File: config.mk
export PLATFORM = asap7
export DESIGN_NAME = pipe_ctrl
export DESIGN_NICKNAME = d
export VERILOG_FILES = /design/src/rtl/pipe_ctrl.sv
export SDC_FILE = /design/constraint.sdc
export NUM_CORES = 1
export LEC_CHECK = 0
export ABC_AREA = 1
export BUFFER_PORTS_ARGS = -buffer_cell BUFx2_ASAP7_75t_R
export CORE_MARGIN = 1
export CORE_UTILIZATION = 35
export CORNER = BC
export DETAILED_ROUTE_END_ITERATION = 10
export SETUP_SLACK_MARGIN = 50.0
export SLEW_MARGIN = 10
export SYNTH_ARGS = -nofsm -noshare
export SYNTH_HDL_FRONTEND = slang
export SYNTH_SLANG_ARGS = --single-unit
File: constraint.sdc
# times in ps, capacitances in fF
create_clock -name clk -period 188 [get_ports clk]
set_input_delay 37.6 -clock clk [delete_from_list [all_inputs] [get_ports clk]]
set_output_delay 37.6 -clock clk [all_outputs]
set_load 0.5 [all_outputs]
File: src/rtl/pipe_ctrl.sv
// Valid/enable sequencer for a fixed-depth register pipeline with valid/ready handshakes at both ends.
// Build option: define PIPE_CTRL_BUBBLE_COLLAPSE_EN to let items close up bubbles while the output stalls.
module pipe_ctrl #(
  parameter int STAGES = 4,
  parameter int CNT_W  = 4
) (
  input  logic              clk,
  input  logic              rstn,
  input  logic              in_valid,
  output logic              in_ready,
  output logic              out_valid,
  input  logic              out_ready,
  input  logic              flush,
  output logic [STAGES-1:0] stage_en,
  output logic [STAGES-1:0] stage_vld,
  output logic [CNT_W-1:0]  occupancy
);

  // Handshakes: input accepted when in_valid & in_ready, output delivered when out_valid & out_ready.
  logic [STAGES-1:0] vld_q, vld_d;
  logic [STAGES-1:0] rdy;
  logic [CNT_W-1:0]  occ_q, occ_d;
  logic              init_done_q, init_done_d;
  logic              accept, transfer;

`ifdef PIPE_CTRL_BUBBLE_COLLAPSE_EN
  // A stage may capture if it is empty or its occupant moves on this edge.
  always_comb begin
    rdy = '0;
    rdy[STAGES-1] = ~vld_q[STAGES-1] | out_ready;
    for (int i = STAGES - 2; i >= 0; i--) begin
      rdy[i] = ~vld_q[i] | rdy[i+1];
    end
  end
`else
  logic adv;
  assign adv = ~vld_q[STAGES-1] | out_ready;
  assign rdy = {STAGES{adv}};
`endif

  always_comb begin
    in_ready    = init_done_q & ~flush & rdy[0];
    accept      = in_valid & in_ready;
    transfer    = vld_q[STAGES-1] & out_ready;
    init_done_d = 1'b1;

    stage_en    = '0;
    stage_en[0] = accept;
    for (int i = 1; i < STAGES; i++) begin
      stage_en[i] = ~flush & rdy[i] & vld_q[i-1];
    end

    vld_d = vld_q;
    if (flush) begin
      vld_d = '0;
    end else begin
      if (rdy[0]) vld_d[0] = accept;
      for (int i = 1; i < STAGES; i++) begin
        if (rdy[i]) vld_d[i] = vld_q[i-1];
      end
    end

    // A transfer in the flush cycle is still delivered; the count simply clears.
    occ_d = occ_q;
    if (flush) begin
      occ_d = '0;
    end else if (accept && !transfer) begin
      occ_d = occ_q + CNT_W'(1);
    end else if (transfer && !accept) begin
      occ_d = occ_q - CNT_W'(1);
    end
  end

  always_ff @(posedge clk or negedge rstn) begin
    if (!rstn) begin
      vld_q       <= '0;
      occ_q       <= '0;
      init_done_q <= 1'b0;
    end else begin
      vld_q       <= vld_d;
      occ_q       <= occ_d;
      init_done_q <= init_done_d;
    end
  end

  assign out_valid = vld_q[STAGES-1];
  assign stage_vld = vld_q;
  assign occupancy = occ_q;

endmodule

==> insert_results.sql, run 1 <==
INSERT INTO impl_metrics (metric_group, metric, value, unit) VALUES
('status', 'outcome', 'finished clean', ''),
('clock_network', 'tritoncts_buffers', '3', ''),
('detailed_routing', 'antenna_left', '0', ''),
('yosys', 'synth_largest_type_area_fraction', '35.6', '%'),
('worst_setup_path', 'crit_fanout', '3', ''),
('clock_network', 'ctsRootBufferMaster', 'BUFx2', ''),
('hold_path', 'holdCritPathClass', 'input pin to asynchronous set/reset pin', ''),
('global_route', 'grt_start_max_net_pins', '10', ''),
('final_layout', 'finish.net_count', '123', ''),
('worst_setup_path', 'critPathBufInv', '3', ''),
('detailed_routing', 'first_iter_violations', '5', ''),
('floorplanning', 'die_height', '7.23', 'um'),
('sta', 'final-setup-viol-count', '0', ''),
('worst_setup_path', 'worstPathCellList', 'NOR2x2 > INVx2 > BUFx3 > AND3x1 > BUFx3', ''),
('floorplanning', 'die_width', '7.23', 'um'),
('worst_setup_path', 'critPathMostFrequentCell', 'BUFx3', ''),
('clock_network', 'cts_tree', 'built', ''),
('yosys', 'synthesis.area_per_instance', '0.135', 'um^2'),
('global_route', 'grt_util_all_layers', '4.66', '%'),
('final_layout', 'proportion_of_layout_cells_with_a_drive_suffix_above_1', '56.4', '%'),
('worst_setup_path', 'crit_slowest_cell', 'DFFASRHQNx1', ''),
('detailed_routing', 'wl_per_cell', '1.16', 'um'),
('yosys', 'synth-adder-area-share', '1.37', '%'),
('yosys', 'yosysUniqueCellTypes', '24', ''),
('worst_setup_path', 'timing.critical_path.required', '150', 'ps'),
('floorplanning', 'rows', '19', ''),
('worst_setup_path', 'critical_path_startpoint_category', 'flip-flop', ''),
('sta', 'setup_total_negative_slack', '0', 'ps'),
('floorplanning', 'coreArea', '26.6', 'um^2'),
('detailed_routing', 'detail_route.drc_violations', '0', ''),
('yosys', 'yosys.area_share.simple', '31.4', '%'),
('worst_setup_path', 'cp.arrival', '149', 'ps'),
('power', 'vdd.ir_drop.worst', '4.69', 'mV'),
('final_layout', 'flow.area_growth_from_synthesis', '51.4', '%'),
('yosys', 'synth_top_cell_by_area', 'DFFASRHQNx1', ''),
('yosys', 'syn-cell-area', '9.58', 'um^2'),
('worst_setup_path', 'critical_path.max_stage_delay', '49', 'ps'),
('floorplanning', 'dieArea', '52.3', 'um^2'),
('clock_network', 'clk-insertion-delay-late', '28', 'ps'),
('final_layout', 'utilization', '54.6', '%'),
('sta', 'final.period_utilization', '99.2', '%'),
('floorplanning', 'io_pins', '19', ''),
('worst_setup_path', 'cpLargestDelayFamily', 'flip-flops', ''),
('placed_design', 'place.gp.congestion', '0.459', ''),
('detailed_routing', 'detail_route.vias_per_cell', '4.95', ''),
('clock_network', 'clkTransAtPathRegs', '13', 'ps'),
('sta', 'setup_repair_after_global_routing_missed_its_margin', 'true', ''),
('sta', 'slew_violations', '0', ''),
('worst_setup_path', 'critPathCaptureType', 'output pin', ''),
('yosys', 'sequential_fraction_of_the_synthesis_area', '35.6', '%'),
('sta', 'final.setup_skew', '1.69', 'ps'),
('sta', 'final-hold-violation-count', '0', ''),
('clock_network', 'post_cts_hold_buffer_count', '0', ''),
('yosys', 'dominant_combinational_cell_family_by_area_after_synthesis', 'simple AND/OR/NAND/NOR gates', ''),
('worst_setup_path', 'timing_worst_setup_path_type', 'flip-flop to output pin', ''),
('detailed_routing', 'firstDrtPassIters', '2', ''),
('flow_run', 'drv_cap', '0', ''),
('placed_design', 'count_of_input_and_output_buffers', '18', ''),
('worst_setup_path', 'worst_r2r_startpoint', 'stage_vld[3]', ''),
('yosys', 'syn-instance-count', '71', ''),
('worst_setup_path', 'crit_path_start', 'stage_vld[3]', ''),
('yosys', 'ys_warn_count', '1', ''),
('sta', 'worst-slew-pin-transition', '38.8', 'ps'),
('clock_network', 'cts_max_path_buffers', '2', ''),
('power', 'power_density', '15700', 'mW/mm^2'),
('floorplanning', 'start_util', '36.0', '%'),
('sta', 'post-route-min-period', '187', 'ps'),
('global_route', 'globalRoute.totalOverflow', '0', ''),
('placed_design', 'hpwl', '143', 'um'),
('clock_network', 'clock-sinks', '9', ''),
('yosys', 'number_of_synthesized_register_bits', '9', ''),
('sta', 'timing.max_slew.rel_slack', '87.9', '%'),
('yosys', 'synth_top_cells_by_area', 'DFFASRHQNx1 36%, OAI21x1 8.5%, NAND2x2 7.6%', ''),
('clock_network', 'cts.htree.levels', '1', ''),
('yosys', 'fraction_of_the_mapped_netlist_area_in_compound_gates', '19.6', '%'),
('final_layout', 'antenna_cells', '0', ''),
('detailed_routing', 'detail_route.wirelength', '180', 'um'),
('yosys', 'synth-xor-area-share', '1.67', '%'),
('global_route', 'grt_first_pass_wirelength', '308', 'um'),
('detailed_routing', 'via_count', '767', ''),
('power', 'power_leakage', '8.62', 'nW'),
('global_route', 'first_global_vias', '773', ''),
('sta', 'clock.fmax', '5.36', 'GHz');
## synthesized netlist by cell type
cell         number
INVx4             1
AOI211x1          1
NOR3x2            1
MAJx2             1
NAND2x1           5
INVx1            10
NOR2x1            3
NOR2x2            2
AND2x2            2
AND3x1            4
INVx5             1
XOR2x2            1
AOI21x1           2
TIEHIx1           1
BUFx2             2
DFFASRHQNx1       9
INVx2             3
OA21x2            2
AO21x1            4
AND2x4            1
NAND3x1           2
NAND2x2           5
OAI21x1           7
AO21x2            1
## state kept, by name, summed over array words and instances, names as in the netlist
signal       count
occupancy        4
stage_vld        4
init_done_q      1
## path summary, 6_finish.rpt
kind	end	cells past startpoint	slack, ps
max in group asynchronous	occupancy[0]	1	171
worst min-delay path	occupancy[3]	1	7
min in group clk	occupancy[1]	4	38
worst max register to register	occupancy[3]	8	3
worst max-delay path	stage_en[2]	5	1
worst min register to register	stage_vld[0]	2	50
## cells in the final DEF (no fill, tap or decap), drive strengths merged, types with 3 or more instances in the layout
cell	Yosys	layout
AND2	3	3
AND3	4	4
AO21	5	5
BUF	2	39
DFFASRHQN	9	9
INV	15	15
NAND2	10	10
NOR2	5	5
OAI21	7	7
TIEHI	1	10
## area by class of cell
cell class	instances	area [um^2]
Fill cell	157	12.1
Multi-Input combinational cell	44	5.29
Sequential cell	9	3.41
Timing Repair Buffer	35	3.08
Tap cell	38	1.11
Inverter	15	0.889
Tie cell	10	0.437
Clock buffer	4	0.292
## power by group
group / internal, mW / switching, mW
clock: 0.0281 / 0.0247
combinational: 0.0540 / 0.0551
sequential: 0.0597 / 0.00558
total: 0.142 / 0.0854
## logic make-up (layout without fill, tap and decap cells)
family	count (synthesis)	count (layout)
other	1	10
adder cells (fa/ha/maj)	1	1
AO/OA/AOI/OAI	17	17
flip-flops	9	9
buffers and inverters	17	54
XOR/XNOR	1	1
AND/OR/NAND/NOR	25	25
## routing by layer
layer / GRT usage, % / vias up / routed length (um)
M7: 0 / - / 0
M6: 0 / 0 / 0
M5: 2.57 / 0 / 12
M4: 1.62 / 21 / 12
M3: 9.12 / 37 / 90
M2: 9.61 / 408 / 66
M1: - / 301 / -
## through the flow
stage | instance area [um^2] | setup WS [ps] | total power [mW] | hold slack (ps) | cells
2_1_floorplan | 9.99 | 13.8 | 0.131 | 20.7 | 80
3_3_place_gp | 12.6 | 6.36 | 0.151 | 42.3 | 138
3_5_place_dp | 12.6 | 5.15 | 0.151 | 42.4 | 138
4_1_cts | 14.0 | 1.50 | 0.221 | 6.80 | 151
5_1_grt | 14.5 | -3.41 | 0.237 | 6.30 | 155
6_report | 14.5 | 1.46 | 0.227 | 6.71 | 155
## what timing repair did
action                     4_1_cts  5_1_grt
gates cloned                     0        0
setup buffers                    9        4
pin swaps                        4        5
setup endpoints to repair       17       17
gates resized for setup         13        8
(Power assumes the default switching activity.)
==> run 2, diff against run 1 <==
--- a/config.mk
+++ b/config.mk
@@ -8,9 +8,10 @@
 export ABC_AREA = 1
 export BUFFER_PORTS_ARGS = -buffer_cell BUFx2_ASAP7_75t_R
 export CORE_MARGIN = 1
-export CORE_UTILIZATION = 35
+export CORE_UTILIZATION = 30
 export CORNER = BC
 export DETAILED_ROUTE_END_ITERATION = 10
+export HOLD_SLACK_MARGIN = 5.0
 export SETUP_SLACK_MARGIN = 50.0
 export SLEW_MARGIN = 10
 export SYNTH_ARGS = -nofsm -noshare
==> constraint.sdc (replaced) <==
# times in ps, capacitances in fF
create_clock -name clk -period 210 [get_ports clk]
set_input_delay 42 -clock clk [delete_from_list [all_inputs] [get_ports clk]]
set_output_delay 42 -clock clk [all_outputs]
set_load 0.5 [all_outputs]
==> run 2 against run 1 <==
First-iteration DRC count grew to 5.8 times the previous value. Power is 17% lower. Setup slack better by 22 ps. Die area is 12% higher. Critical path depth is 1 lower. Design area is 6.7% lower. Global-route usage is 0.94 points lower. Cell count is 6.5% lower. Register-to-register slack better by 23 ps. Via count is 13% lower. Sequential cell count stayed put. Critical endpoint is now stage_en[1]. Largest cell class unchanged. Highest routed layer unchanged.
==> insert_results.sql, run 2 (synthesized netlist as in run 1, its figures left out) <==
INSERT INTO impl_metrics (metric_group, metric, value, unit) VALUES
('floorplanning', 'rows', '20', ''),
('flow_run', 'drv_cap', '0', ''),
('worst_setup_path', 'critPathCaptureType', 'output pin', ''),
('worst_setup_path', 'timing_worst_setup_path_type', 'flip-flop to output pin', ''),
('floorplanning', 'die_height', '7.65', 'um'),
('clock_network', 'tritoncts_buffers', '3', ''),
('placed_design', 'pre_cts_ws', '15.1', 'ps'),
('final_layout', 'layout.cell_area.non_filler', '13.5', 'um^2'),
('global_route', 'grt_use_m4', '0.919', '%'),
('power', 'power.combinational.fraction', '43.3', '%'),
('worst_setup_path', 'worst-r2r-cell-count', '9', ''),
('worst_setup_path', 'worstReg2RegEnd', 'occupancy[2]', ''),
('power', 'p_int', '0.115', 'mW'),
('detailed_routing', 'detail_route.vias_per_cell', '4.60', ''),
('placed_design', 'post_dp_cell_area', '12.3', 'um^2'),
('sta', 'slew_violations', '0', ''),
('worst_setup_path', 'timing.reg2reg.setup_slack', '27', 'ps'),
('detailed_routing', 'detail_route.drc_violations', '0', ''),
('final_layout', 'sequential_cell_area', '3.41', 'um^2'),
('sta', 'final.period_utilization', '88.6', '%'),
('power', 'power.sequential.fraction', '31.3', '%'),
('detailed_routing', 'wl_per_cell', '1.17', 'um'),
('worst_setup_path', 'critical_path_startpoint_category', 'flip-flop', ''),
('worst_setup_path', 'worstPathCellList', 'NOR2x2 > INVx3 > AND3x1 > BUFx3', ''),
('sta', 'final.setup_skew', '1.27', 'ps'),
('power', 'power_density', '14000', 'mW/mm^2'),
('worst_setup_path', 'critPathBufInv', '2', ''),
('clock_network', 'ctsRootBufferMaster', 'BUFx2', ''),
('final_layout', 'layout_common_cells', '17 x BUFx2, 10 x TIEHIx1, 9 x DFFASRHQNx1, 9 x BUFx3', ''),
('power', 'power_leakage', '7.36', 'nW'),
('clock_network', 'clkTransAtPathRegs', '13', 'ps'),
('hold_path', 'holdCritPathClass', 'input pin to asynchronous set/reset pin', ''),
('clock_network', 'cts.htree.levels', '1', ''),
('clock_network', 'cts_max_path_buffers', '2', ''),
('detailed_routing', 'first_iter_violations', '29', ''),
('sta', 'timing.max_slew.rel_slack', '88.5', '%'),
('floorplanning', 'start_util', '31.6', '%'),
('final_layout', 'multi_input_area', '5.48', 'um^2'),
('power', 'vdd.ir_drop.worst', '3.82', 'mV'),
('sta', 'post-route-min-period', '186', 'ps'),
('global_route', 'global_route.usage.m3', '7.45', '%'),
('final_layout', 'antenna_cells', '0', ''),
('clock_network', 'clk-insertion-delay-late', '28', 'ps'),
('detailed_routing', 'firstDrtPassIters', '3', ''),
('global_route', 'globalRoute.totalOverflow', '0', ''),
('sta', 'final-hold-violation-count', '0', ''),
('final_layout', 'flow.area_growth_from_synthesis', '41.2', '%'),
('worst_setup_path', 'worst_r2r_startpoint', 'stage_vld[3]', ''),
('worst_setup_path', 'crit_fanout', '4', ''),
('detailed_routing', 'antenna_left', '0', ''),
('sta', 'worst-slew-pin-transition', '36.8', 'ps'),
('floorplanning', 'die_width', '7.65', 'um'),
('clock_network', 'clock-sinks', '9', ''),
('worst_setup_path', 'cpLargestDelayFamily', 'flip-flops', ''),
('final_layout', 'fillers', '148', ''),
('final_layout', 'layout.cells.most_common', 'BUFx2', ''),
('sta', 'final-setup-viol-count', '0', ''),
('global_route', 'grt_util_m2', '7.38', '%'),
('sta', 'fin_worst_hold_slack', '11.0', 'ps'),
('global_route', 'grt_start_max_net_pins', '10', ''),
('floorplanning', 'io_pins', '19', ''),
('final_layout', 'proportion_of_layout_cells_with_a_drive_suffix_above_1', '51.4', '%'),
('status', 'outcome', 'finished clean', ''),
('power', 'switchingPower', '0.0748', 'mW'),
('worst_setup_path', 'timing.critical_path.required', '168', 'ps'),
('placed_design', 'count_of_input_and_output_buffers', '18', ''),
('worst_setup_path', 'critical_path.max_stage_delay', '50', 'ps'),
('power', 'pwr-share-clk', '25.5', '%'),
('sta', 'fin_ws', '23.9', 'ps'),
('sta', 'setup_repair_after_global_routing_missed_its_margin', 'true', ''),
('sta', 'clock.fmax', '5.37', 'GHz'),
('power', 'switching_share_of_total_power', '39.4', '%'),
('floorplanning', 'dieArea', '58.5', 'um^2'),
('global_route', 'grt_busiest_layer', 'M3', ''),
('floorplanning', 'coreArea', '30.3', 'um^2'),
('clock_network', 'post_cts_hold_buffer_count', '0', ''),
('worst_setup_path', 'cp.arrival', '144', 'ps'),
('detailed_routing', 'via_count', '667', ''),
('placed_design', 'place.gp.congestion', '0.468', ''),
('clock_network', 'cts_tree', 'built', ''),
('global_route', 'first_global_vias', '670', ''),
('placed_design', 'hpwl', '144', 'um'),
('detailed_routing', 'detail_route.wirelength', '169', 'um'),
('global_route', 'grt_first_pass_wirelength', '275', 'um'),
('worst_setup_path', 'crit_slowest_cell', 'DFFASRHQNx1', ''),
('final_layout', 'finish.net_count', '111', ''),
('global_route', 'grt_util_all_layers', '3.72', '%'),
('sta', 'setup_total_negative_slack', '0', 'ps');
==> run 2: repair_timing <==
| item | in CTS | in global routing |
|---|---|---|
| pin swaps | 5 | 10 |
| setup endpoints to repair | 12 | 10 |
| resized for setup | 7 | 6 |
| setup buffers | 3 | 2 |
==> run 2: worst max path at each step <==
stage	from	end	slack [ps]	cells past startpoint
4_1_cts	stage_vld[3]	stage_en[1]	21	4
6_report	stage_vld[3]	stage_en[1]	24	4
5_1_grt	stage_vld[3]	stage_en[1]	19	4
3_5_place_dp	flush	occupancy[1]	15	9
3_3_place_gp	flush	occupancy[1]	16	9
2_1_floorplan	stage_vld[3]	occupancy[2]	36	9
==> run 2: power by group through the flow <==
stage | registers, mW | clock network [mW] | logic, mW
global placement | 0.0616 | 0 | 0.0717
detailed placement | 0.0616 | 0 | 0.0722
CTS | 0.0603 | 0.0502 | 0.0778
global route | 0.0597 | 0.0523 | 0.0861
floorplan | 0.0610 | 0 | 0.0563
finish | 0.0593 | 0.0483 | 0.0821
==> run 2: area by class of cell <==
class	instances	area share, %
clock buffers	4	2.16
inverters	15	6.36
multi-input cells	44	40.5
flip-flops and latches	9	25.2
well taps	40	8.62
tie cells	10	3.23
repair buffers	23	13.9
==> run 2: layer usage <==
metal | vias to the layer above | wire [um]
M1 | 276 | -
M2 | 354 | 62
M3 | 23 | 88
M4 | 14 | 8
M5 | 0 | 10
M6 | 0 | 0
M7 | - | 0
==> run 2: per-stage QoR <==
stage	instances	utilization (%)	total power [mW]
after global routing	145	44.6	0.198
after CTS	143	42.9	0.188
after floorplan	80	-	0.117
after detailed placement	136	40.6	0.134
after global placement	136	40.6	0.133
final	145	44.6	0.190
==> run 3, diff against run 2 <==
--- a/config.mk
+++ b/config.mk
@@ -7,6 +7,7 @@
 export LEC_CHECK = 0
 export ABC_AREA = 1
 export BUFFER_PORTS_ARGS = -buffer_cell BUFx2_ASAP7_75t_R
+export CORE_ASPECT_RATIO = 1.4
 export CORE_MARGIN = 1
 export CORE_UTILIZATION = 30
 export CORNER = BC
==> run 3 against run 2 <==
Non-clock buffer count up 7. Worst hold slack worse by 0.074 ps. Clock power up 1%. Die area up 0.54%. Wire length up 9.5%. Design area up 7.0%. Critical path depth unchanged. Critical path type unchanged.
==> insert_results.sql, run 3 (synthesized netlist as in run 1, its figures left out) <==
INSERT INTO impl_metrics (metric_group, metric, value, unit) VALUES
('placed_design', 'count_of_input_and_output_buffers', '18', ''),
('detailed_routing', 'detail_route.wirelength', '185', 'um'),
('hold_path', 'holdCritPathClass', 'input pin to asynchronous set/reset pin', ''),
('clock_network', 'clk-insertion-delay-late', '29', 'ps'),
('placed_design', 'place.gp.congestion', '0.529', ''),
('clock_network', 'ctsRootBufferMaster', 'BUFx2', ''),
('sta', 'timing.max_slew.rel_slack', '88.4', '%'),
('final_layout', 'layout.cells.most_common', 'BUFx3', ''),
('worst_setup_path', 'crit_path_start', 'stage_vld[3]', ''),
('worst_setup_path', 'crit_slowest_cell', 'DFFASRHQNx1', ''),
('clock_network', 'cts_tree', 'built', ''),
('final_layout', 'proportion_of_layout_cells_with_a_drive_suffix_above_1', '54.5', '%'),
('status', 'outcome', 'finished clean', ''),
('global_route', 'grt_util_all_layers', '4.27', '%'),
('final_layout', 'layout_common_cells', '16 x BUFx3, 15 x BUFx2, 10 x TIEHIx1', ''),
('power', 'switchingPower', '0.0759', 'mW'),
('worst_setup_path', 'worst-r2r-cell-count', '8', ''),
('power', 'p_int', '0.118', 'mW'),
('power', 'switching_share_of_total_power', '39.1', '%'),
('detailed_routing', 'antenna_left', '0', ''),
('detailed_routing', 'detail_route.drc_violations', '0', ''),
('sta', 'post-route-min-period', '185', 'ps'),
('clock_network', 'clkTransAtPathRegs', '14', 'ps'),
('floorplanning', 'die_height', '8.69', 'um'),
('sta', 'final-setup-viol-count', '0', ''),
('detailed_routing', 'wirelength_m2', '65', 'um'),
('power', 'vdd.ir_drop.worst', '3.47', 'mV'),
('floorplanning', 'coreArea', '30.4', 'um^2'),
('clock_network', 'cts_max_path_buffers', '2', ''),
('worst_setup_path', 'worstPathCellList', 'NOR2x2 > INVx3 > AND3x1 > BUFx3', ''),
('final_layout', 'layout.cell_area.non_filler', '14.5', 'um^2'),
('detailed_routing', 'routed_wire_length_on_m3', '99', 'um'),
('power', 'power_leakage', '8.28', 'nW'),
('worst_setup_path', 'timing.critical_path.required', '168', 'ps'),
('sta', 'final.period_utilization', '88.3', '%'),
('worst_setup_path', 'critical_path.max_stage_delay', '49', 'ps'),
('placed_design', 'post_dp_cell_area', '12.5', 'um^2'),
('detailed_routing', 'via_count', '707', ''),
('global_route', 'grt_first_pass_wirelength', '313', 'um'),
('floorplanning', 'dieArea', '58.8', 'um^2'),
('sta', 'setup_total_negative_slack', '0', 'ps'),
('detailed_routing', 'm4_wirelength', '16', 'um'),
('final_layout', 'utilization', '47.6', '%'),
('global_route', 'first_global_vias', '740', ''),
('worst_setup_path', 'critical_path_startpoint_category', 'flip-flop', ''),
('floorplanning', 'io_pins', '19', ''),
('power', 'power.combinational.fraction', '44.5', '%'),
('sta', 'setup_repair_after_global_routing_missed_its_margin', 'true', ''),
('final_layout', 'finish.net_count', '118', ''),
('global_route', 'grt_start_max_net_pins', '10', ''),
('detailed_routing', 'detail_route.vias_per_cell', '4.42', ''),
('clock_network', 'post_cts_hold_buffer_count', '0', ''),
('floorplanning', 'rows', '24', ''),
('detailed_routing', 'firstDrtPassIters', '2', ''),
('final_layout', 'flow.area_growth_from_synthesis', '51.1', '%'),
('detailed_routing', 'first_iter_violations', '22', ''),
('worst_setup_path', 'cp.arrival', '143', 'ps'),
('placed_design', 'hpwl', '153', 'um'),
('sta', 'clock.fmax', '5.39', 'GHz'),
('floorplanning', 'start_util', '31.5', '%'),
('sta', 'worst-slew-pin-transition', '37.0', 'ps'),
('clock_network', 'tritoncts_buffers', '3', ''),
('final_layout', 'antenna_cells', '0', ''),
('sta', 'final-hold-violation-count', '0', ''),
('sta', 'slew_violations', '0', ''),
('worst_setup_path', 'worst_r2r_startpoint', 'stage_vld[3]', ''),
('power', 'pwr-share-clk', '25.2', '%'),
('global_route', 'globalRoute.totalOverflow', '0', ''),
('flow_run', 'drv_cap', '0', ''),
('power', 'power_density', '13400', 'mW/mm^2'),
('worst_setup_path', 'crit_fanout', '4', ''),
('sta', 'final.setup_skew', '2.05', 'ps'),
('clock_network', 'clock-sinks', '9', ''),
('detailed_routing', 'wl_per_cell', '1.16', 'um'),
('worst_setup_path', 'critPathCaptureType', 'output pin', ''),
('power', 'power.sequential.fraction', '30.3', '%'),
('worst_setup_path', 'timing_worst_setup_path_type', 'flip-flop to output pin', ''),
('floorplanning', 'die_width', '6.78', 'um'),
('clock_network', 'cts.htree.levels', '1', '');
-- run 3: changes by cell type in the layout (fill, tap and decap cells not counted) --
cell / delta
AND2x4: -1
BUFx2: -2
INVx3: +1
INVx2: -1
AND2x2: +1
BUFx3: +7
BUFx6f: +2
-- run 3: cell type report --
| class | count | area [um^2] |
|---|---|---|
| tie cells | 10 | 0.437 |
| fillers | 161 | 16.0 |
| multi-input cells | 44 | 5.42 |
| flip-flops and latches | 9 | 3.41 |
| clock buffers | 4 | 0.292 |
| well taps | 48 | 1.40 |
| repair buffers | 30 | 2.64 |
| inverters | 15 | 0.875 |
-- run 3: per-layer routing --
layer / track usage, % / vias up / share of wire [%]
M1: - / 290 / -
M2: 8.24 / 380 / 35
M3: 8.80 / 28 / 54
M4: 2.70 / 9 / 8.6
M5: 1.06 / 0 / 1.6
M6: 0 / 0 / 0
M7: 0 / - / 0
-- run 3: path summary, 6_finish.rpt --
kind / end / slack (ps)
hold / removal: stage_vld[2] / 11
hold reg to reg: stage_vld[1] / 51
setup / recovery: stage_en[1] / 25
max in group asynchronous: occupancy[3] / 188
min in group clk: stage_vld[3] / 40
setup reg to reg: occupancy[1] / 29
-- run 3: what timing repair did --
| item | in CTS | in global routing |
|---|---|---|
| pin swaps | 10 | 10 |
| setup endpoints to repair | 11 | 13 |
| resized for setup | 11 | 6 |
| setup buffers | 7 | 5 |
-- run 3: per-stage QoR --
step	worst slack, ps	hold slack, ps	power [mW]	std cells
CTS	22.2	11.4	0.189	155
finish	24.5	11.0	0.194	160
global placement	16.5	46.9	0.134	144
detailed placement	14.8	47.0	0.134	144
floorplan	35.8	25.1	0.117	80
global route	20.9	11.1	0.201	160
-- run 3: power by group through the flow --
stage | clock (mW) | sequential (mW) | combinational (mW)
after floorplan | 0 | 0.0610 | 0.0563
after global placement | 0 | 0.0618 | 0.0721
after detailed placement | 0 | 0.0619 | 0.0721
after CTS | 0.0497 | 0.0600 | 0.0794
after global routing | 0.0512 | 0.0593 | 0.0908
final | 0.0488 | 0.0589 | 0.0864
-- run 3: worst max-delay path, delay by kind of cell, from the launching register on --
kind,cells,cell delay [ps]
simple gates,2,39
flops,1,49
buf+inv,2,26
